This run uses the IHP SG13G2 PDK with a modified .lib file. The gates' delay, capacitance and power values were changed, so the results differ from those of the original IHP SG13G2. The other PDK files (.lef, .gds, wire RC) are unchanged.

===== config.mk =====
export PLATFORM = ihp-sg13g2
export DESIGN_NAME = tt_scan_ctrl_flat
export DESIGN_NICKNAME = d
export VERILOG_FILES = /design/src/rtl/tt_scan_if.sv /design/src/rtl/tt_scan_ctrl.sv /design/src/flat_wrapper.sv
export SDC_FILE = /design/constraint.sdc
export NUM_CORES = 1
export LEC_CHECK = 0
export CAP_MARGIN = 20
export CORE_ASPECT_RATIO = 1.4
export CORE_MARGIN = 20
export CORE_UTILIZATION = 40
export CTS_CLUSTER_DIAMETER = 60
export DETAILED_ROUTE_END_ITERATION = 12
export DONT_BUFFER_PORTS = 1
export GPL_ROUTABILITY_DRIVEN = 0
export LIB_FILES = /design/modified/sg13g2_stdcell_typ_1p20V_25C.lib
export PLACE_DENSITY = 0.52
export SYNTH_ARGS = -nofsm -noshare
export SYNTH_HDL_FRONTEND = slang
export SYNTH_SLANG_ARGS = --single-unit

===== constraint.sdc =====
create_clock -name clk -period 1.2 [get_ports clk]
set_clock_uncertainty 0.2 [all_clocks]
set_input_delay 0.24 -clock clk [delete_from_list [all_inputs] [get_ports clk]]
set_output_delay 0.24 -clock clk [all_outputs]
set_load 0.1 [all_outputs]

===== src/rtl/tt_scan_if.sv =====
// Truth-table word stream between the scan controller and the checker/collector.
interface tt_scan_if #(
    parameter int NIN  = 8,
    parameter int WORD = 32
);
    logic [WORD-1:0] tt_data;
    logic [NIN-6:0]  tt_index;
    logic            tt_valid;
    logic            tt_ready;

    modport master (output tt_data, output tt_index, output tt_valid, input tt_ready);
    modport slave  (input tt_data, input tt_index, input tt_valid, output tt_ready);
endinterface


===== src/rtl/tt_scan_ctrl.sv =====
// Exhaustive minterm sequencer: drives every input vector into a single-output netlist,
// samples y0 after a settle delay and streams packed 32-minterm truth-table words.
module tt_scan_ctrl #(
    parameter int NIN    = 8,
    parameter int WORD   = 32,
    parameter int SETTLE = 0
) (
    input  logic           clk,
    input  logic           rst,
    input  logic           start,
    output logic           busy,
    output logic [NIN-1:0] x_out,
    input  logic           y_in,
    tt_scan_if.master      tt,
    output logic [NIN:0]   ones_count,
    output logic           done
);
    typedef enum logic [1:0] {IDLE, APPLY, EMIT, DONE} state_t;

    localparam logic [3:0]     SETTLE_V = 4'(SETTLE);
    localparam logic [NIN-1:0] VEC_ONE  = NIN'(1);
    localparam logic [NIN:0]   CNT_ONE  = (NIN + 1)'(1);

    state_t          state, next_state;
    logic [NIN-1:0]  vec;
    logic [WORD-1:0] acc;
    logic [3:0]      settle_cnt;
    logic            sample;
    logic            word_full;

    // The sampling edge is the one ending the last held cycle of the current vector.
    assign sample    = (state == APPLY) && (settle_cnt == 4'd0);
    assign word_full = (vec[4:0] == 5'd31);
    assign x_out     = vec;

    always_ff @(posedge clk or posedge rst) begin
        if (rst) state <= IDLE;
        else     state <= next_state;
    end

    always_comb begin
        next_state = state;
        case (state)
            IDLE:    if (start) next_state = APPLY;
            APPLY:   if (sample && word_full) next_state = EMIT;
            EMIT:    if (tt.tt_ready) next_state = (&vec) ? DONE : APPLY;
            DONE:    next_state = IDLE;
            default: next_state = IDLE;
        endcase
    end

    always_comb begin
        busy        = (state != IDLE);
        done        = (state == DONE);
        tt.tt_valid = (state == EMIT);
        tt.tt_data  = (state == EMIT) ? acc : '0;
        tt.tt_index = (state == EMIT) ? vec[NIN-1:5] : '0;
    end

    // vec only advances on a non-final sample or on acceptance of a non-final word.
    always_ff @(posedge clk or posedge rst) begin
        if (rst) begin
            vec        <= '0;
            acc        <= '0;
            settle_cnt <= '0;
            ones_count <= '0;
        end else begin
            case (state)
                IDLE: begin
                    if (start) begin
                        vec        <= '0;
                        acc        <= '0;
                        ones_count <= '0;
                        settle_cnt <= SETTLE_V;
                    end
                end
                APPLY: begin
                    if (settle_cnt != 4'd0) begin
                        settle_cnt <= settle_cnt - 4'd1;
                    end else begin
                        acc[vec[4:0]] <= y_in;
                        if (y_in) ones_count <= ones_count + CNT_ONE;
                        if (!word_full) begin
                            vec        <= vec + VEC_ONE;
                            settle_cnt <= SETTLE_V;
                        end
                    end
                end
                EMIT: begin
                    if (tt.tt_ready && !(&vec)) begin
                        vec        <= vec + VEC_ONE;
                        acc        <= '0;
                        settle_cnt <= SETTLE_V;
                    end
                end
                default: ;
            endcase
        end
    end
endmodule


===== src/flat_wrapper.sv =====
// flat-port wrapper written by rule: the top's interface ports become plain ports
module tt_scan_ctrl_flat 
#(
    parameter int NIN    = 8,
    parameter int WORD   = 32,
    parameter int SETTLE = 0
)
  (clk, rst, start, busy, x_out, y_in, ones_count, done, tt_tt_data, tt_tt_index, tt_tt_valid, tt_tt_ready);
  tt_scan_if #(.NIN(NIN), .WORD(WORD)) tt_i ();
  input  logic clk;
  input  logic rst;
  input  logic start;
  output logic busy;
  output logic [NIN-1:0] x_out;
  input  logic y_in;
  output logic [NIN:0] ones_count;
  output logic done;
  output wire logic [$bits(tt_i.tt_data)-1:0] tt_tt_data;
  output wire logic [$bits(tt_i.tt_index)-1:0] tt_tt_index;
  output wire logic [$bits(tt_i.tt_valid)-1:0] tt_tt_valid;
  input wire logic [$bits(tt_i.tt_ready)-1:0] tt_tt_ready;
  assign tt_tt_data = tt_i.tt_data;
  assign tt_tt_index = tt_i.tt_index;
  assign tt_tt_valid = tt_i.tt_valid;
  assign tt_i.tt_ready = tt_tt_ready;
  tt_scan_ctrl #(.NIN(NIN), .WORD(WORD), .SETTLE(SETTLE)) u_core (.clk(clk), .rst(rst), .start(start), .busy(busy), .x_out(x_out), .y_in(y_in), .tt(tt_i), .ones_count(ones_count), .done(done));
endmodule

===== ihp-sg13g2_excerpts/config.mk =====
# Some lines of ihp-sg13g2/config.mk
# A value set with ?= is a default, which the design's own settings replace.
export DONT_USE_CELLS += \
sg13g2_lgcp_1 \
sg13g2_sighold \
sg13g2_slgcp_1 \
sg13g2_dfrbp_2
export IO_PLACER_V ?= Metal2
export IO_PLACER_H ?= Metal3
export CORE_MARGIN ?= 17.5
export PLACE_DENSITY ?= 0.65
export MIN_ROUTING_LAYER    ?= Metal2
export MAX_ROUTING_LAYER    ?= Metal5

===== ihp-sg13g2_excerpts/tech.lef =====
# Some lines of ihp-sg13g2/lef/sg13g2_tech.lef
LAYER Metal1
  TYPE ROUTING ;
  DIRECTION HORIZONTAL ;
  PITCH 0.42 ;
  WIDTH 0.16 ;
END Metal1
LAYER Metal2
  TYPE ROUTING ;
  DIRECTION VERTICAL ;
  PITCH 0.48 ;
  WIDTH 0.20 ;
END Metal2
LAYER Metal3
  TYPE ROUTING ;
  DIRECTION HORIZONTAL ;
  PITCH 0.42 ;
  WIDTH 0.20 ;
END Metal3
LAYER Metal4
  TYPE ROUTING ;
  DIRECTION VERTICAL ;
  PITCH 0.48 ;
  WIDTH 0.20 ;
END Metal4
LAYER Metal5
  TYPE ROUTING ;
  DIRECTION HORIZONTAL ;
  PITCH 0.42 ;
  WIDTH 0.20 ;
END Metal5
# Some lines of ihp-sg13g2/lef/sg13g2_stdcell.lef
SITE CoreSite
  CLASS CORE ;
  SIZE 0.48 BY 3.78 ;
END CoreSite

===== ihp-sg13g2_excerpts/setRC.tcl =====
# Some lines of ihp-sg13g2/setRC.tcl
# kohm/um and pF/um, for estimates until the routed wires are extracted.
set_layer_rc -layer Metal2 -resistance 2.53519E-03 -capacitance 1.69121E-04
set_layer_rc -layer Metal3 -resistance 1.54329E-03 -capacitance 1.82832E-04
set_layer_rc -layer Metal4 -resistance 6.31424E-04 -capacitance 1.66454E-04
set_layer_rc -layer Metal5 -resistance 6.84051E-04 -capacitance 8.57431E-05
set_wire_rc -signal -resistance 2.07259E-03 -capacitance 1.73072E-04
set_wire_rc -clock -resistance 2.48603E-03 -capacitance 1.44812E-04

===== ihp-sg13g2_excerpts/modified/cells.lib =====
/* modified .lib (not the original values) */
/* Excerpt of the modified library that the flow read. Cells: for some kinds of gate, the type with
   the most total area after synthesis of the first run. It also covers part of the worst setup path
   after layout of the first run. Delay tables are given for some arcs of that path, cut to the rows
   and columns near its slews and loads. The other tables are samples, cut to their first index
   points. Other cells, attributes and tables are omitted. */
/* /design/modified/sg13g2_stdcell_typ_1p20V_25C.lib (modified) */
library (sg13g2_stdcell_typ_1p20V_25C) {
  delay_model : table_lookup;
  capacitive_load_unit (1,pf);
  leakage_power_unit : "1pW";
  time_unit : "1ns";
  voltage_unit : "1V";
  input_threshold_pct_fall : 50;
  input_threshold_pct_rise : 50;
  nom_voltage : 1.2;
  output_threshold_pct_fall : 50;
  output_threshold_pct_rise : 50;
  slew_lower_threshold_pct_fall : 20;
  slew_lower_threshold_pct_rise : 20;
  slew_upper_threshold_pct_fall : 80;
  slew_upper_threshold_pct_rise : 80;
  power_lut_template (POWER_7x7ds1) {
    variable_1 : input_transition_time;
    variable_2 : total_output_net_capacitance;
  }
  lu_table_template (TIMING_DELAY_7x7ds1) {
    variable_1 : input_net_transition;
    variable_2 : total_output_net_capacitance;
  }
  power_lut_template (passive_POWER_7x1ds1) {
    variable_1 : input_transition_time;
  }
  cell (sg13g2_a21oi_1) {
    area : 9.072;
    cell_leakage_power : 69.831;
    pin (Y) {
      direction : "output";
      function : "!((A1*A2)+B1)";
      max_capacitance : 0.3;
      timing () {
        related_pin : "A1";
        timing_sense : negative_unate;
        timing_type : combinational;
        cell_rise (TIMING_DELAY_7x7ds1) {
          index_1 ("0.0186, 0.0966, 0.174");
          index_2 ("0.001, 0.0234");
          values ( \
            "0.027677, 0.105435", \
            "0.0428622, 0.124586", \
            "0.0511746, 0.140687" \
          );
        }
      }
    }
    pin (A1) {
      direction : "input";
      capacitance : 0.00280295;
    }
    pin (A2) {
      direction : "input";
      capacitance : 0.00283603;
    }
    pin (B1) {
      direction : "input";
      capacitance : 0.00267681;
    }
  }
  cell (sg13g2_and2_1) {
    area : 9.072;
    cell_leakage_power : 46.7874;
    pin (X) {
      direction : "output";
      function : "(A*B)";
      max_capacitance : 0.3;
      internal_power () {
        related_pin : "B";
        rise_power (POWER_7x7ds1) {
          index_1 ("0.0186, 0.0966, 0.174");
          index_2 ("0.001, 0.0234, 0.039");
          values ( \
            "0.0121578, 0.012784, 0.0127876", \
            "0.0117742, 0.0123348, 0.0124847", \
            "0.0117044, 0.0121716, 0.0122257" \
          );
        }
      }
    }
    pin (A) {
      direction : "input";
      capacitance : 0.00266969;
    }
    pin (B) {
      direction : "input";
      capacitance : 0.00266293;
    }
  }
  cell (sg13g2_and2_2) {
    area : 10.8864;
    pin (X) {
      direction : "output";
      function : "(A*B)";
      max_capacitance : 0.6;
      timing () {
        related_pin : "A";
        timing_sense : positive_unate;
        timing_type : combinational;
        cell_rise (TIMING_DELAY_7x7ds1) {
          index_1 ("0.0186, 0.0966");
          index_2 ("0.001, 0.0468, 0.078");
          values ( \
            "0.0837223, 0.163105, 0.207994", \
            "0.120811, 0.201052, 0.24594" \
          );
        }
      }
    }
    pin (A) {
      direction : "input";
      capacitance : 0.00266557;
    }
    pin (B) {
      direction : "input";
      capacitance : 0.00268088;
    }
  }
  cell (sg13g2_buf_1) {
    area : 7.2576;
    cell_leakage_power : 41.9205;
    pin (X) {
      direction : "output";
      function : "A";
      max_capacitance : 0.3;
    }
    pin (A) {
      direction : "input";
      capacitance : 0.00212759;
    }
  }
  cell (sg13g2_buf_16) {
    area : 45.36;
    pin (X) {
      direction : "output";
      function : "A";
      max_capacitance : 4.8;
      timing () {
        related_pin : "A";
        timing_sense : positive_unate;
        timing_type : combinational;
        cell_rise (TIMING_DELAY_7x7ds1) {
          index_1 ("0.0186, 0.0966, 0.174");
          index_2 ("0.001, 0.3744");
          values ( \
            "0.0492532, 0.114349", \
            "0.0823768, 0.148523", \
            "0.103863, 0.171783" \
          );
        }
      }
    }
    pin (A) {
      direction : "input";
      capacitance : 0.0160269;
    }
  }
  cell (sg13g2_dfrbpq_1) {
    area : 48.9888;
    cell_leakage_power : 306.31;
    pin (Q) {
      direction : "output";
      function : "IQ";
      max_capacitance : 0.3;
    }
    pin (CLK) {
      direction : "input";
      capacitance : 0.00285277;
      internal_power () {
        rise_power (passive_POWER_7x1ds1) {
          index_1 ("0.0186, 0.0966, 0.174");
          values ( \
            "0.0109363, 0.0105539, 0.01058" \
          );
        }
      }
    }
    pin (D) {
      direction : "input";
      capacitance : 0.00146221;
    }
    pin (RESET_B) {
      direction : "input";
      capacitance : 0.00523926;
    }
    ff (IQ,IQN) {
      clear : "RESET_B'";
      clocked_on : "CLK";
      next_state : "D";
    }
  }
  cell (sg13g2_dfrbpq_2) {
    area : 50.8032;
    pin (Q) {
      direction : "output";
      function : "IQ";
      max_capacitance : 0.6;
      timing () {
        related_pin : "CLK";
        timing_sense : non_unate;
        timing_type : rising_edge;
        cell_rise (TIMING_DELAY_7x7ds1) {
          index_1 ("0.0186, 0.0966, 0.174");
          index_2 ("0.001, 0.0468");
          values ( \
            "0.0988126, 0.141155", \
            "0.120967, 0.163303", \
            "0.136122, 0.178449" \
          );
        }
      }
    }
    pin (CLK) {
      direction : "input";
      capacitance : 0.00286243;
    }
    pin (D) {
      direction : "input";
      capacitance : 0.00146598;
    }
    pin (RESET_B) {
      direction : "input";
      capacitance : 0.00528464;
    }
    ff (IQ,IQN) {
      clear : "RESET_B'";
      clocked_on : "CLK";
      next_state : "D";
    }
  }
  cell (sg13g2_inv_1) {
    area : 5.4432;
    cell_leakage_power : 29.6115;
    pin (Y) {
      direction : "output";
      function : "!(A)";
      max_capacitance : 0.3;
      timing () {
        related_pin : "A";
        timing_sense : negative_unate;
        timing_type : combinational;
        cell_rise (TIMING_DELAY_7x7ds1) {
          index_1 ("0.0186, 0.0966");
          index_2 ("0.001, 0.0234, 0.039");
          values ( \
            "0.0129558, 0.053485, 0.0807263", \
            "0.025095, 0.0802488, 0.108575" \
          );
        }
      }
    }
    pin (A) {
      direction : "input";
      capacitance : 0.00235131;
    }
  }
  cell (sg13g2_nand2_1) {
    area : 7.2576;
    cell_leakage_power : 47.9349;
    pin (Y) {
      direction : "output";
      function : "!(A*B)";
      max_capacitance : 0.3;
      timing () {
        related_pin : "A";
        timing_sense : negative_unate;
        timing_type : combinational;
        cell_rise (TIMING_DELAY_7x7ds1) {
          index_1 ("0.0186, 0.0966");
          index_2 ("0.001, 0.0234, 0.039");
          values ( \
            "0.0204462, 0.0781743, 0.117086", \
            "0.039335, 0.116562, 0.156862" \
          );
        }
      }
    }
    pin (A) {
      direction : "input";
      capacitance : 0.00268391;
    }
    pin (B) {
      direction : "input";
      capacitance : 0.00276965;
    }
  }
  cell (sg13g2_nor2_1) {
    area : 7.2576;
    cell_leakage_power : 28.194;
    pin (Y) {
      direction : "output";
      function : "!(A+B)";
      max_capacitance : 0.3;
    }
    pin (A) {
      direction : "input";
      capacitance : 0.00237173;
    }
    pin (B) {
      direction : "input";
      capacitance : 0.00227687;
    }
  }
  cell (sg13g2_nor2b_2) {
    area : 12.7008;
    pin (Y) {
      direction : "output";
      function : "!(A+!B_N)";
      max_capacitance : 0.6;
      timing () {
        related_pin : "B_N";
        timing_sense : positive_unate;
        timing_type : combinational;
        cell_rise (TIMING_DELAY_7x7ds1) {
          index_1 ("0.0186, 0.0966, 0.174");
          index_2 ("0.001, 0.0468");
          values ( \
            "0.0636314, 0.173325", \
            "0.094433, 0.204223", \
            "0.114882, 0.225314" \
          );
        }
      }
    }
    pin (A) {
      direction : "input";
      capacitance : 0.00442389;
    }
    pin (B_N) {
      direction : "input";
      capacitance : 0.00209077;
    }
  }
  cell (sg13g2_o21ai_1) {
    area : 9.072;
    cell_leakage_power : 74.7176;
    pin (Y) {
      direction : "output";
      function : "!((A1+A2)*B1)";
      max_capacitance : 0.3;
      timing () {
        related_pin : "A1";
        timing_sense : negative_unate;
        timing_type : combinational;
        cell_rise (TIMING_DELAY_7x7ds1) {
          index_1 ("0.0186, 0.0966, 0.174");
          index_2 ("0.001, 0.0234");
          values ( \
            "0.046789, 0.156539", \
            "0.0667438, 0.179222", \
            "0.0797188, 0.198635" \
          );
        }
      }
      internal_power () {
        related_pin : "B1";
        rise_power (POWER_7x7ds1) {
          index_1 ("0.0186, 0.0966, 0.174");
          index_2 ("0.001, 0.0234");
          values ( \
            "0.00205411, 0.00267701", \
            "0.00186809, 0.00239073", \
            "0.00204793, 0.00221528" \
          );
        }
      }
    }
    pin (A1) {
      direction : "input";
      capacitance : 0.00370871;
    }
    pin (A2) {
      direction : "input";
      capacitance : 0.00367466;
    }
    pin (B1) {
      direction : "input";
      capacitance : 0.00353059;
    }
  }
  cell (sg13g2_or4_1) {
    area : 14.5152;
    cell_leakage_power : 67.0189;
    pin (X) {
      direction : "output";
      function : "(A+B+C+D)";
      max_capacitance : 0.3;
      timing () {
        related_pin : "A";
        timing_sense : positive_unate;
        timing_type : combinational;
        cell_rise (TIMING_DELAY_7x7ds1) {
          index_1 ("0.0186, 0.0966, 0.174");
          index_2 ("0.001, 0.0234");
          values ( \
            "0.0425565, 0.0864303", \
            "0.0696969, 0.113474", \
            "0.0884514, 0.133007" \
          );
        }
      }
    }
    pin (A) {
      direction : "input";
      capacitance : 0.00207028;
    }
    pin (B) {
      direction : "input";
      capacitance : 0.00199772;
    }
    pin (C) {
      direction : "input";
      capacitance : 0.00197151;
    }
    pin (D) {
      direction : "input";
      capacitance : 0.00190583;
    }
  }
  cell (sg13g2_xor2_1) {
    area : 14.5152;
    cell_leakage_power : 118.283;
    pin (X) {
      direction : "output";
      function : "(A^B)";
      max_capacitance : 0.3;
      timing () {
        related_pin : "A";
        timing_sense : non_unate;
        timing_type : combinational;
        cell_rise (TIMING_DELAY_7x7ds1) {
          index_1 ("0.0186, 0.0966, 0.174");
          index_2 ("0.001, 0.0234, 0.039");
          values ( \
            "0.0587262, 0.190667, 0.281033", \
            "0.0873396, 0.223767, 0.314427", \
            "0.10485, 0.25163, 0.343049" \
          );
        }
      }
    }
    pin (A) {
      direction : "input";
      capacitance : 0.0052282;
    }
    pin (B) {
      direction : "input";
      capacitance : 0.00467341;
    }
  }
}

(results with the modified .lib)
# Cells and area after synthesis of the first run, for the excerpt's cell types
[synth_cells_by_type]
columns = ["cell_type", "count", "total_area_um2"]
rows = [
  ["dfrbpq_1", 55, 2694.4],
  ["o21ai_1", 83, 753.0],
  ["and2_1", 44, 399.2],
  ["a21oi_1", 35, 317.5],
  ["nand2_1", 29, 210.5],
  ["nor2_1", 23, 166.9],
  ["buf_1", 16, 116.1],
  ["xor2_1", 7, 101.6],
  ["buf_16", 2, 90.7],
  ["inv_1", 8, 43.5],
  ["or4_1", 2, 29.0],
  ["types not in the excerpt (17)", 72, 805.6],
  ["total", 376, 5728.1],
]

# Slew, load and delay along the final worst setup path of the first run
# Extracted parasitics: loads include the wires, and delays are computed at the effective capacitance, not at the whole load.
[layout_path_start]
path_type = "flip-flop to output port"
launch_clk_at_ns = 0.2013
[layout_path_arcs]
columns = ["cell_type", "arc", "edge_in_out", "input_wire_delay_ns", "in_slew_ns", "load_pF", "arc_delay_ns"]
rows = [
  ["dfrbpq_2", "CLK->Q", "rise->rise", 0.0000, 0.0456, 0.0106, 0.1154],
  ["nor2b_2", "B_N->Y", "rise->rise", 0.0000, 0.0211, 0.0186, 0.1067],
  ["buf_8", "A->X", "rise->rise", 0.0002, 0.0754, 0.0652, 0.0948],
  ["buf_16", "A->X", "rise->rise", 0.0023, 0.0407, 0.0270, 0.0632],
  ["and2_2", "A->X", "rise->rise", 0.0002, 0.0190, 0.0199, 0.1164],
  ["buf_16", "A->X", "rise->rise", 0.0004, 0.0574, 0.1037, 0.0825],
]
[layout_path_end]
arrival_time_ns = 0.7860
t_required_ns = 0.7600
slack_ns = -0.0260

(results with the modified .lib)
==> metrics.md, run 1 <==
| Metric | Value |
|---|---|
| Placement row count | `36` |
| Via count | `3097` |
| Die height | `between 150 and 200 µm` |
| DRC violations left | `0` |
| CTS root buf | `buf_4` |
| Startpoint class of the critical path | `register` |
| R2R depth | `7` |
| Seq/Total Area, Yosys | `0.470` |
| Worst Path Class, Setup | `reg -> out` |
| CP Launch Point | `u_core.state[1]` |
| Final #Nets | `roughly 520` |
| Drt via density | `about 6` |
| Diodes inserted | `0` |
| IO Port Bufs | `0` |
| Drt first pass iters | `4` |
| Gate Count Post-Synth | `roughly 380` |
| Leak | `slightly above 200 nW` |
| Area Overhead vs Synth | `38.0%` |
| Final setup violation count | `31` |
| RSZ-0062 raised after global routing | `yes` |
| Tmin final | `roughly 1.2 ns` |
| CTS tree | `built` |
| Iter 0 DRT Violations | `225` |
| Reg2reg start | `u_core.x_out[0]` |
| Placement Cell Area | `~0.007 mm²` |
| # H-tree levels | `3` |
| F_max | `around 820 MHz` |
| Max-fanout violation count | `0` |
| Syn Nets | `between 300 and 400` |
| Tot Pwr | `6.96 mW` |
| R2R Setup Slk | `0.05 ns` |
| Final setup margin | `-0.0260 ns` |
| Pwr/cell area | `~880 mW/mm²` |
| Max-cap viol count | `0` |
| Number of global-route vias before repair | `roughly 3000` |
| Synth warn | `1` |
| Routed Wire Length | `13100 µm` |
| Commonest non-fill, non-tap cell in the layout | `o21ai_1` |
| Critical Path Fanout Max | `8` |
| Antenna violations before repair | `0` |
| Share of cells above drive strength 1 | `0.188` |
| VDD IR max | `9.46 mV` |
| Core area | `roughly 0.014 mm²` |
| Largest net degree at the start of global routing | `9` |
| Reg-to-reg critical path endpoint | `u_core.acc[18]` |
| Final core utilization | `0.576` |
| WL per Instance | `between 20 and 30 µm` |
| Final hold vios | `1` |
| Initial Utilization | `0.418` |
| Ports | `60` |
| Crit path to | `tt_tt_data[27]` |
| Synthesized area | `~0.0057 mm²` |
| Die width | `approximately 140 µm` |
| CTS clk-pin slew, worst paths | `~0.05 ns` |
| Worst slew margin | `0.830` |
| Clock Sinks | `55` |
| Post-DP HPWL | `between 9000 and 10000 µm` |
| Commonest cells after routing, fill and taps aside | `o21ai_1 (83), buf_1 (59), dfrbpq_1 (49), buf_8 (38), dlygate4sd3_1 (37)` |
| Worst slew pin tran | `0.426 ns` |
| Clock Tree Buf Depth | `2` |
| Unique masters post-synth | `28` |
| Hold_ws | `-0.00401 ns` |
| Arr. time, crit path | `between 0.7 and 0.8 ns` |
| Status | `finished, violations left` |
| Hold WC Path Type | `reg -> reg` |
| Total track usage | `0.0713` |
| Most used DFF post-synth | `dfrbpq_1` |
| Congestion Overflow GR | `0` |
| Failing checks | `negative hold slack, negative setup slack` |
| Die footprint | `between 0.02 and 0.03 mm²` |
| Clk Latency, worst-skew pair | `approximately 0.2 ns` |
| Antenna viol nets, final | `0` |
| Max Slew Vio Count | `0` |
| Syn Area/Cell | `approximately 15 µm²` |
| CP endpoint kind | `output pin` |
| Tapcells | `0` |
| Final period utilization | `1.02` |
| Number of buffers created by CTS | `9` |
| Req. time, crit path | `roughly 0.76 ns` |
| First-pass GRT wire length | `about 20000 µm` |
| Yosys reg bits | `55` |
| Final Instance Area | `0.00791 mm²` |
[worst max-delay path, stage by stage (launching register included)]
cell      delay (ns)
dfrbpq_2        0.12
nor2b_2         0.11
buf_8           0.09
buf_16          0.06
and2_2          0.12
buf_16          0.08
[synth_stat cells, types with 6 or more instances]
master | instances | area [µm²]
inv_1 | 8 | 43.5
nand2_1 | 29 | 210
nor2_1 | 23 | 167
buf_1 | 16 | 116
dfrbpq_1 | 55 | 2690
buf_2 | 7 | 63.5
a21oi_1 | 35 | 318
nand2b_1 | 13 | 118
nand3_1 | 10 | 90.7
nor2b_1 | 6 | 54.4
o21ai_1 | 83 | 753
and2_1 | 44 | 399
and3_1 | 7 | 88.9
xor2_1 | 7 | 102
[cell type report]
type / instances / area [µm²]
clock buffer: 13 / 167
fill: 780 / 5810
timing repair buffer: 155 / 2330
multi-input combinational: 284 / 2650
inverter: 8 / 45.4
sequential: 55 / 2710
[flip-flops by register name, indices dropped and copies added (netlist names)]
signal and cells:
u_core.settle_cnt 4, u_core.acc 32, u_core.x_out 8, u_core.ones_count 9
u_core.state 2
[report_power, final]
group          switching, mW  internal (mW)
Clock                  0.402          0.433
Combinational           1.58           1.20
Sequential             0.213           3.13
Total                   2.19           4.77
[repair_timing]
action / in CTS / in global routing
gates resized for setup: 20 / 6
pin swaps: 15 / 9
hold buffers: 37 / 0
setup endpoints to repair: 37 / 49
endpoints found under the hold margin: 37 / 0
setup buffers: 1 / 5
[through the flow]
step / setup WS (ns) / cells / TNS [ns]
after global placement: 0.0604 / 459 / 0
after global routing: -0.0815 / 515 / -2.23
after CTS: -0.0574 / 510 / -1.23
after floorplan: -0.108 / 376 / -2.56
final: -0.0260 / 515 / -0.445
after detailed placement: 0.0555 / 459 / 0
[per-layer routing]
metal   global-route usage  vias up  part of all wire  wire (µm)
Metal5                   0        -                 0          0
Metal4                   0        0             0.053        688
Metal3              0.0993       78              0.39       5100
Metal2               0.197     1411              0.56       7280
Metal1                   -     1608                 -          -
[how the worst min path moves through the flow]
stage | start | to | cells past startpoint
2_1_floorplan | u_core.settle_cnt[3] | u_core.settle_cnt[3] | 1
3_3_place_gp | u_core.settle_cnt[3] | u_core.settle_cnt[3] | 1
3_5_place_dp | u_core.settle_cnt[3] | u_core.settle_cnt[3] | 1
4_1_cts | u_core.x_out[4] | u_core.x_out[4] | 2
5_1_grt | rst | u_core.settle_cnt[3] | 1
6_report | u_core.settle_cnt[1] | u_core.settle_cnt[1] | 2
[kinds of logic (layout without fill, tap and decap cells)]
kind of cell | count (synthesis) | count (layout) | share of synthesized area
flip-flops | 55 | 55 | 0.470
AND/OR/NAND/NOR | 153 | 153 | 0.239
AO/OA/AOI/OAI | 122 | 122 | 0.197
XOR/XNOR | 9 | 9 | 0.0228
buffers and inverters | 37 | 176 | 0.0713
(Power assumes the default switching activity.)
==> run 2: changes to the inputs <==
--- a/config.mk
+++ b/config.mk
@@ -14,7 +14,7 @@
 export DONT_BUFFER_PORTS = 1
 export GPL_ROUTABILITY_DRIVEN = 0
 export LIB_FILES = /design/modified/sg13g2_stdcell_typ_1p20V_25C.lib
-export PLACE_DENSITY = 0.52
+export PLACE_DENSITY = 0.6
 export SYNTH_ARGS = -nofsm -noshare
 export SYNTH_HDL_FRONTEND = slang
 export SYNTH_SLANG_ARGS = --single-unit
==> constraint.sdc (replaced) <==
create_clock -name clk -period 1.2 [get_ports clk]
set_clock_uncertainty 0.2 [all_clocks]
set_input_delay 0.12 -clock clk [delete_from_list [all_inputs] [get_ports clk]]
set_output_delay 0.12 -clock clk [all_outputs]
set_load 0.005 [all_outputs]
(results with the modified .lib)
==> run 2 against run 1 <==
The flow now finishes without violations. Register-to-register slack is essentially flat. Setup slack better by 0.076 ns. Sequential share of layout area increased by 5.7 points. Utilization decreased by 8.3 points. Sequential power barely moved. Die area unchanged. Flip-flop and latch count unchanged. Total power decreased by 8.4%. Maximum frequency is 6.6% higher. Critical path type is now in -> reg.
==> metrics.md, run 2 (synthesis results as in run 1) <==
| Metric | Value |
|---|---|
| Hold WC Path Type | `reg -> reg` |
| Max Slew Vio Count | `0 (unchanged)` |
| Req. time, crit path | `1.13 ns (+0.37 ns)` |
| Via count | `2906 (-6.2%)` |
| Final core utilization | `0.493 (-0.0835)` |
| First-pass GRT wire length | `19700 µm (-4.1%)` |
| CP endpoint kind | `register` |
| Final period utilization | `0.959 (-0.0632)` |
| Largest net degree at the start of global routing | `9 (unchanged)` |
| CTS tree | `built` |
| Commonest non-fill, non-tap cell in the layout | `o21ai_1` |
| Area Overhead vs Synth | `18.0%` |
| Final Instance Area | `0.00676 mm² (-14%)` |
| Flip-flop count of the largest register after layout | `32 (unchanged)` |
| Routed Wire Length | `12600 µm (-3.6%)` |
| Final hold vios | `0 (-1)` |
| WL per Instance | `27.1 µm (+6.8%)` |
| Critical Path Fanout Max | `8 (unchanged)` |
| Max-cap viol count | `0 (unchanged)` |
| Die footprint | `0.0256 mm² (unchanged)` |
| CTS clk-pin slew, worst paths | `0.05 ns (about the same)` |
| Status | `complete, no violations` |
| Worst Path Class, Setup | `in -> reg` |
| Post-Layout Cell Count | `465 (-9.7%)` |
| Tapcells | `0 (unchanged)` |
| Drt first pass iters | `4 (unchanged)` |
| Ports | `60 (unchanged)` |
| VDD IR max | `7.83 mV (-17%)` |
| Tot Pwr | `6.38 mW (-8.4%)` |
| CTS root buf | `buf_4` |
| Leak | `224 nW (+10%)` |
| Most flops, register | `u_core.acc` |
| Drt via density | `6.25 (+3.9%)` |
| RSZ-0062 raised after global routing | `yes` |
| Worst slew margin | `0.869 (+0.0386)` |
| Worst slew pin tran | `0.329 ns (-0.0967 ns)` |
| Fin Setup TNS | `0 ns (+0.445 ns)` |
| Total track usage | `0.0684 (-0.00287)` |
| Number of global-route vias before repair | `2940 (-1.8%)` |
| Tmin final | `1.15 ns (-0.0758 ns)` |
| Antenna viol nets, final | `0 (unchanged)` |
| Clock Tree Buf Depth | `2 (unchanged)` |
| # H-tree levels | `3 (unchanged)` |
| Pwr/cell area | `943 mW/mm² (+7.2%)` |
| Filler instances | `850 (+9.0%)` |
| Share of cells above drive strength 1 | `0.0925 (-0.0959)` |
| Placement row count | `36 (unchanged)` |
| Congestion Overflow GR | `0 (unchanged)` |
| Clk Latency, worst-skew pair | `0.20 ns (about the same)` |
| Number of buffers created by CTS | `9 (unchanged)` |
| F_max | `869 MHz (+6.6%)` |
| Die height | `182 µm (unchanged)` |
| Final setup margin | `0.0498 ns (+0.0758 ns)` |
| Arr. time, crit path | `1.08 ns (+0.29 ns)` |
| Iter 0 DRT Violations | `128 (-43%)` |
| Core area | `0.0137 mm² (unchanged)` |
| Post-DP HPWL | `9510 µm (-4.9%)` |
| Clock Sinks | `55 (unchanged)` |
| Startpoint class of the critical path | `input port` |
| Initial Utilization | `0.418 (unchanged)` |
| Die width | `141 µm (unchanged)` |
| Antenna violations before repair | `0 (unchanged)` |
| Hold_ws | `0.00174 ns (+0.00575 ns)` |
| Placement Cell Area | `0.00580 mm² (-16%)` |
| Placed Instances | `400 (-13%)` |
| Final #Nets | `471 (-9.1%)` |
| Max-fanout violation count | `0 (unchanged)` |
| IO Port Bufs | `0 (unchanged)` |
| DRC violations left | `0 (unchanged)` |
| Commonest cells after routing, fill and taps aside | `o21ai_1 (83), dfrbpq_1 (54), buf_1 (45), and2_1 (42), dlygate4sd3_1 (40)` |
| Diodes inserted | `0 (unchanged)` |
| Place WS | `0.0424 ns (-0.0131 ns)` |
| Final setup violation count | `0 (-100%)` |
## run 2: layout make-up
cell class	instances	area [µm²]	area share
Multi-Input combinational cell	284	2640	0.390
Timing Repair Buffer	108	1240	0.184
Sequential cell	55	2700	0.399
Inverter	8	43.5	0.00644
Clock buffer	10	140	0.0207
## run 2: power by group
part / internal (mW) / switching, mW / total, mW
clock: 0.378 / 0.384 / 0.762
sequential: 3.12 / 0.212 / 3.34
combinational: 1.21 / 1.07 / 2.28
## run 2: final timing paths
kind                       slack (ns)                   end  cells past startpoint                  from
hold reg to reg                 0.002  u_core.settle_cnt[0]                      2  u_core.settle_cnt[0]
setup / recovery                 0.05        u_core.acc[23]                      8                 start
min in group asynchronous        0.19  u_core.settle_cnt[0]                      2                   rst
setup reg to reg                 0.06       u_core.x_out[6]                      6  u_core.settle_cnt[0]
hold / removal                  0.002  u_core.settle_cnt[0]                      2  u_core.settle_cnt[0]
max in group asynchronous        0.29        u_core.acc[18]                      4                   rst
## run 2: repair_timing
item                                    in CTS  in global routing
pin swaps                                    0                  3
setup buffers                                0                 15
resized for setup                            7                  8
hold buffers                                40                  0
endpoints found under the setup margin      19                 37
hold endpoints to repair                    59                  0
## run 2: worst max-delay path, cell delays in order
cell and delay, ns:
dlygate4sd3_1 0.35, nand2b_1 0.08, nand2_1 0.07, nand3_1 0.12
buf_2 0.11, buf_2 0.10, o21ai_1 0.08, nand2_1 0.05
## run 2: routing by layer
metal,part of all wire,wire length (µm),vias up,global-route usage
Metal5,0,0,-,0
Metal4,0.038,479,0,0.00629
Metal3,0.41,5150,60,0.100
Metal2,0.55,6970,1339,0.177
Metal1,-,-,1507,-
==> run 3: changes to the inputs <==
--- a/config.mk
+++ b/config.mk
@@ -6,7 +6,7 @@
 export NUM_CORES = 1
 export LEC_CHECK = 0
 export CAP_MARGIN = 20
-export CORE_ASPECT_RATIO = 1.4
+export CORE_ASPECT_RATIO = 1.2
 export CORE_MARGIN = 20
 export CORE_UTILIZATION = 40
 export CTS_CLUSTER_DIAMETER = 60
(results with the modified .lib)
==> run 3 against run 2 <==
The run now ends with negative hold slack unresolved. Die area down 0.37%. Setup slack improved by 0.014 ns. Sequential power about the same. Combinational power decreased by 2%. First-iteration DRC count is 45% higher. Highest routed layer unchanged. Critical path type is now reg -> reg.
==> metrics.md, run 3 (synthesis results as in run 1) <==
| Metric | Value |
|---|---|
| Flip-flop count of the largest register after layout | `32 (unchanged)` |
| VDD IR max | `9.57 mV (+22%)` |
| Antenna viol nets, final | `0 (unchanged)` |
| IO Port Bufs | `0 (unchanged)` |
| Filler instances | `795 (-6.5%)` |
| Internal | `4.67 mW (-0.99%)` |
| Tmin final | `1.14 ns (-0.0140 ns)` |
| Hold_ws | `-0.00265 ns (-0.00438 ns)` |
| Hold Crit Start | `u_core.acc[19]` |
| Worst Path Class, Setup | `reg -> reg` |
| Max Slew Vio Count | `0 (unchanged)` |
| Die width | `149 µm (+5.7%)` |
| F_max | `880 MHz (+1.2%)` |
| Pwr/cell area | `944 mW/mm² (about the same)` |
| DRT Metal2 WL | `6860 µm (-1.6%)` |
| Metal3 routed WL | `5320 µm (+3.2%)` |
| Area Overhead vs Synth | `16.9%` |
| Hold WC Path Type | `reg -> reg` |
| Initial Utilization | `0.421 (+0.00385)` |
| Routed Wire Length | `12500 µm (-1.2%)` |
| Iter 0 DRT Violations | `185 (+45%)` |
| CP Launch Point | `u_core.settle_cnt[0]` |
| Most flops, register | `u_core.acc` |
| Req. time, crit path | `1.14 ns (about the same)` |
| Worst slew pin tran | `0.273 ns (-0.0564 ns)` |
| Commonest cells after routing, fill and taps aside | `o21ai_1 (83), dfrbpq_1 (54), buf_1 (45), and2_1 (44), dlygate4sd3_1 (40)` |
| Sw frac | `0.262 (+0.00113)` |
| Drt via density | `6.40 (+2.4%)` |
| Placement Cell Area | `0.00582 mm² (+0.31%)` |
| CTS tree | `built` |
| DRC violations left | `0 (unchanged)` |
| WL per Instance | `27.1 µm (about the same)` |
| Clk pwr share | `0.124 (+0.004)` |
| Clock Tree Buf Depth | `2 (unchanged)` |
| Via count | `2944 (+1.3%)` |
| Final Instance Area | `0.00670 mm² (-0.91%)` |
| CTS clk-pin slew, worst paths | `0.05 ns (about the same)` |
| Placed Instances | `405 (+1.3%)` |
| Final setup violation count | `0 (unchanged)` |
| Largest net degree at the start of global routing | `9 (unchanged)` |
| Leak | `227 nW (+1.1%)` |
| Critical Path Fanout Max | `7 (-1)` |
| RSZ-0062 raised after global routing | `yes` |
| CP endpoint kind | `register` |
| Post-Layout Cell Count | `460 (-1.1%)` |
| Psw | `1.66 mW (-0.41%)` |
| Tapcells | `0 (unchanged)` |
| Die footprint | `0.0255 mm² (-0.37%)` |
| Placement row count | `33 (-8.3%)` |
| Core area | `0.0136 mm² (-0.91%)` |
| Ports | `60 (unchanged)` |
| Post-DP HPWL | `9280 µm (-2.4%)` |
| Startpoint class of the critical path | `register` |
| Flop pwr share | `0.523 (about the same)` |
| Combinational Power Share | `0.353 (-0.004)` |
| Clock Sinks | `55 (unchanged)` |
| Arr. time, crit path | `1.07 ns (about the same)` |
| Congestion Overflow GR | `0 (unchanged)` |
| Metal4 routed wirelength | `276 µm (-42%)` |
| # H-tree levels | `3 (unchanged)` |
| Tot Pwr | `6.32 mW (-0.84%)` |
| Max-cap viol count | `0 (unchanged)` |
| Final hold vios | `2 (+2)` |
| Final period utilization | `0.947 (-0.0117)` |
| Antenna violations before repair | `0 (unchanged)` |
| Final #Nets | `466 (-1.1%)` |
| Number of global-route vias before repair | `2906 (-1.2%)` |
| Reg2reg start | `u_core.settle_cnt[0]` |
| Diodes inserted | `0 (unchanged)` |
| Max-fanout violation count | `0 (unchanged)` |
| Total track usage | `0.0676 (-0.000814)` |
| CTS root buf | `buf_4` |
| Die height | `171 µm (-5.8%)` |
| Worst slew margin | `0.891 (+0.0225)` |
| Clk Latency, worst-skew pair | `0.21 ns (about the same)` |
| Commonest non-fill, non-tap cell in the layout | `o21ai_1` |
| First-pass GRT wire length | `19400 µm (-1.5%)` |
| Status | `finished, violations left` |
| Number of buffers created by CTS | `9 (unchanged)` |
| Share of cells above drive strength 1 | `0.0761 (-0.0164)` |
| Drt first pass iters | `4 (unchanged)` |
| Failing checks | `negative hold slack` |
==> run 3: cell types whose count changed in the layout (fill, tap and decap cells not counted) <==
cell,previous run,this run
nand2_2,5,4
buf_2,17,12
buf_8,2,1
nand2_1,28,29
and2_2,2,0
and2_1,42,44
buf_4,14,15
==> run 3: path summary, 6_finish.rpt <==
path,to,slack [ns],depth (start not counted)
max,u_core.ones_count[3],0.06,7
min,u_core.acc[19],-0.003,2
max reg2reg,u_core.ones_count[3],0.06,7
min reg2reg,u_core.acc[19],-0.003,2
max in group asynchronous,u_core.acc[27],0.35,4
min in group asynchronous,u_core.state[0],0.21,2
==> run 3: final cells by class <==
cell class	instances	area, µm²	share of cell area
Timing Repair Buffer	103	1190	0.178
Sequential cell	55	2700	0.402
Multi-Input combinational cell	284	2630	0.392
Inverter	8	43.5	0.00650
Clock buffer	10	140	0.0209
==> run 3: worst max-delay path, cell delays in order (launching register included) <==
cell and delay [ns]:
dfrbpq_1 0.12, or4_1 0.18, a221oi_1 0.14, buf_4 0.12
buf_1 0.07, nand3_1 0.08, xor2_1 0.11, nor2_1 0.04
==> run 3: through the flow <==
step	TNS (ns)	worst slack [ns]	utilization	hold slack (ns)
after floorplan	0	0.130	-	-0.0428
after global placement	0	0.0495	0.428	-0.0325
after detailed placement	0	0.0317	0.428	-0.0295
after CTS	0	0.00254	0.488	0.00331
after global routing	-0.00465	-0.00465	0.493	0.0145
final	0	0.0638	0.493	-0.00265
==> run 3: power by group through the flow <==
stage	combinational [mW]	sequential (mW)	clock (mW)
floorplan	1.47	3.32	0
global placement	1.65	3.37	0
detailed placement	1.66	3.38	0
CTS	2.20	3.31	0.798
global route	2.43	3.36	0.872
finish	2.23	3.31	0.781
==> run 3: timing repair <==
item | CTS | global route
setup buffers | 0 | 5
endpoints found under the hold margin | 61 | 0
resized for setup | 7 | 9
endpoints found under the setup margin | 20 | 49
hold buffers | 40 | 0
cloned | 0 | 0
pin swaps | 0 | 2
==> run 3: metal layers <==
| layer | part of all wire | global-route usage | vias to the layer above |
|---|---|---|---|
| Metal1 | - | - | 1501 |
| Metal2 | 0.55 | 0.179 | 1372 |
| Metal3 | 0.43 | 0.100 | 71 |
| Metal4 | 0.022 | 0.000546 | 0 |
| Metal5 | 0 | 0 | - |
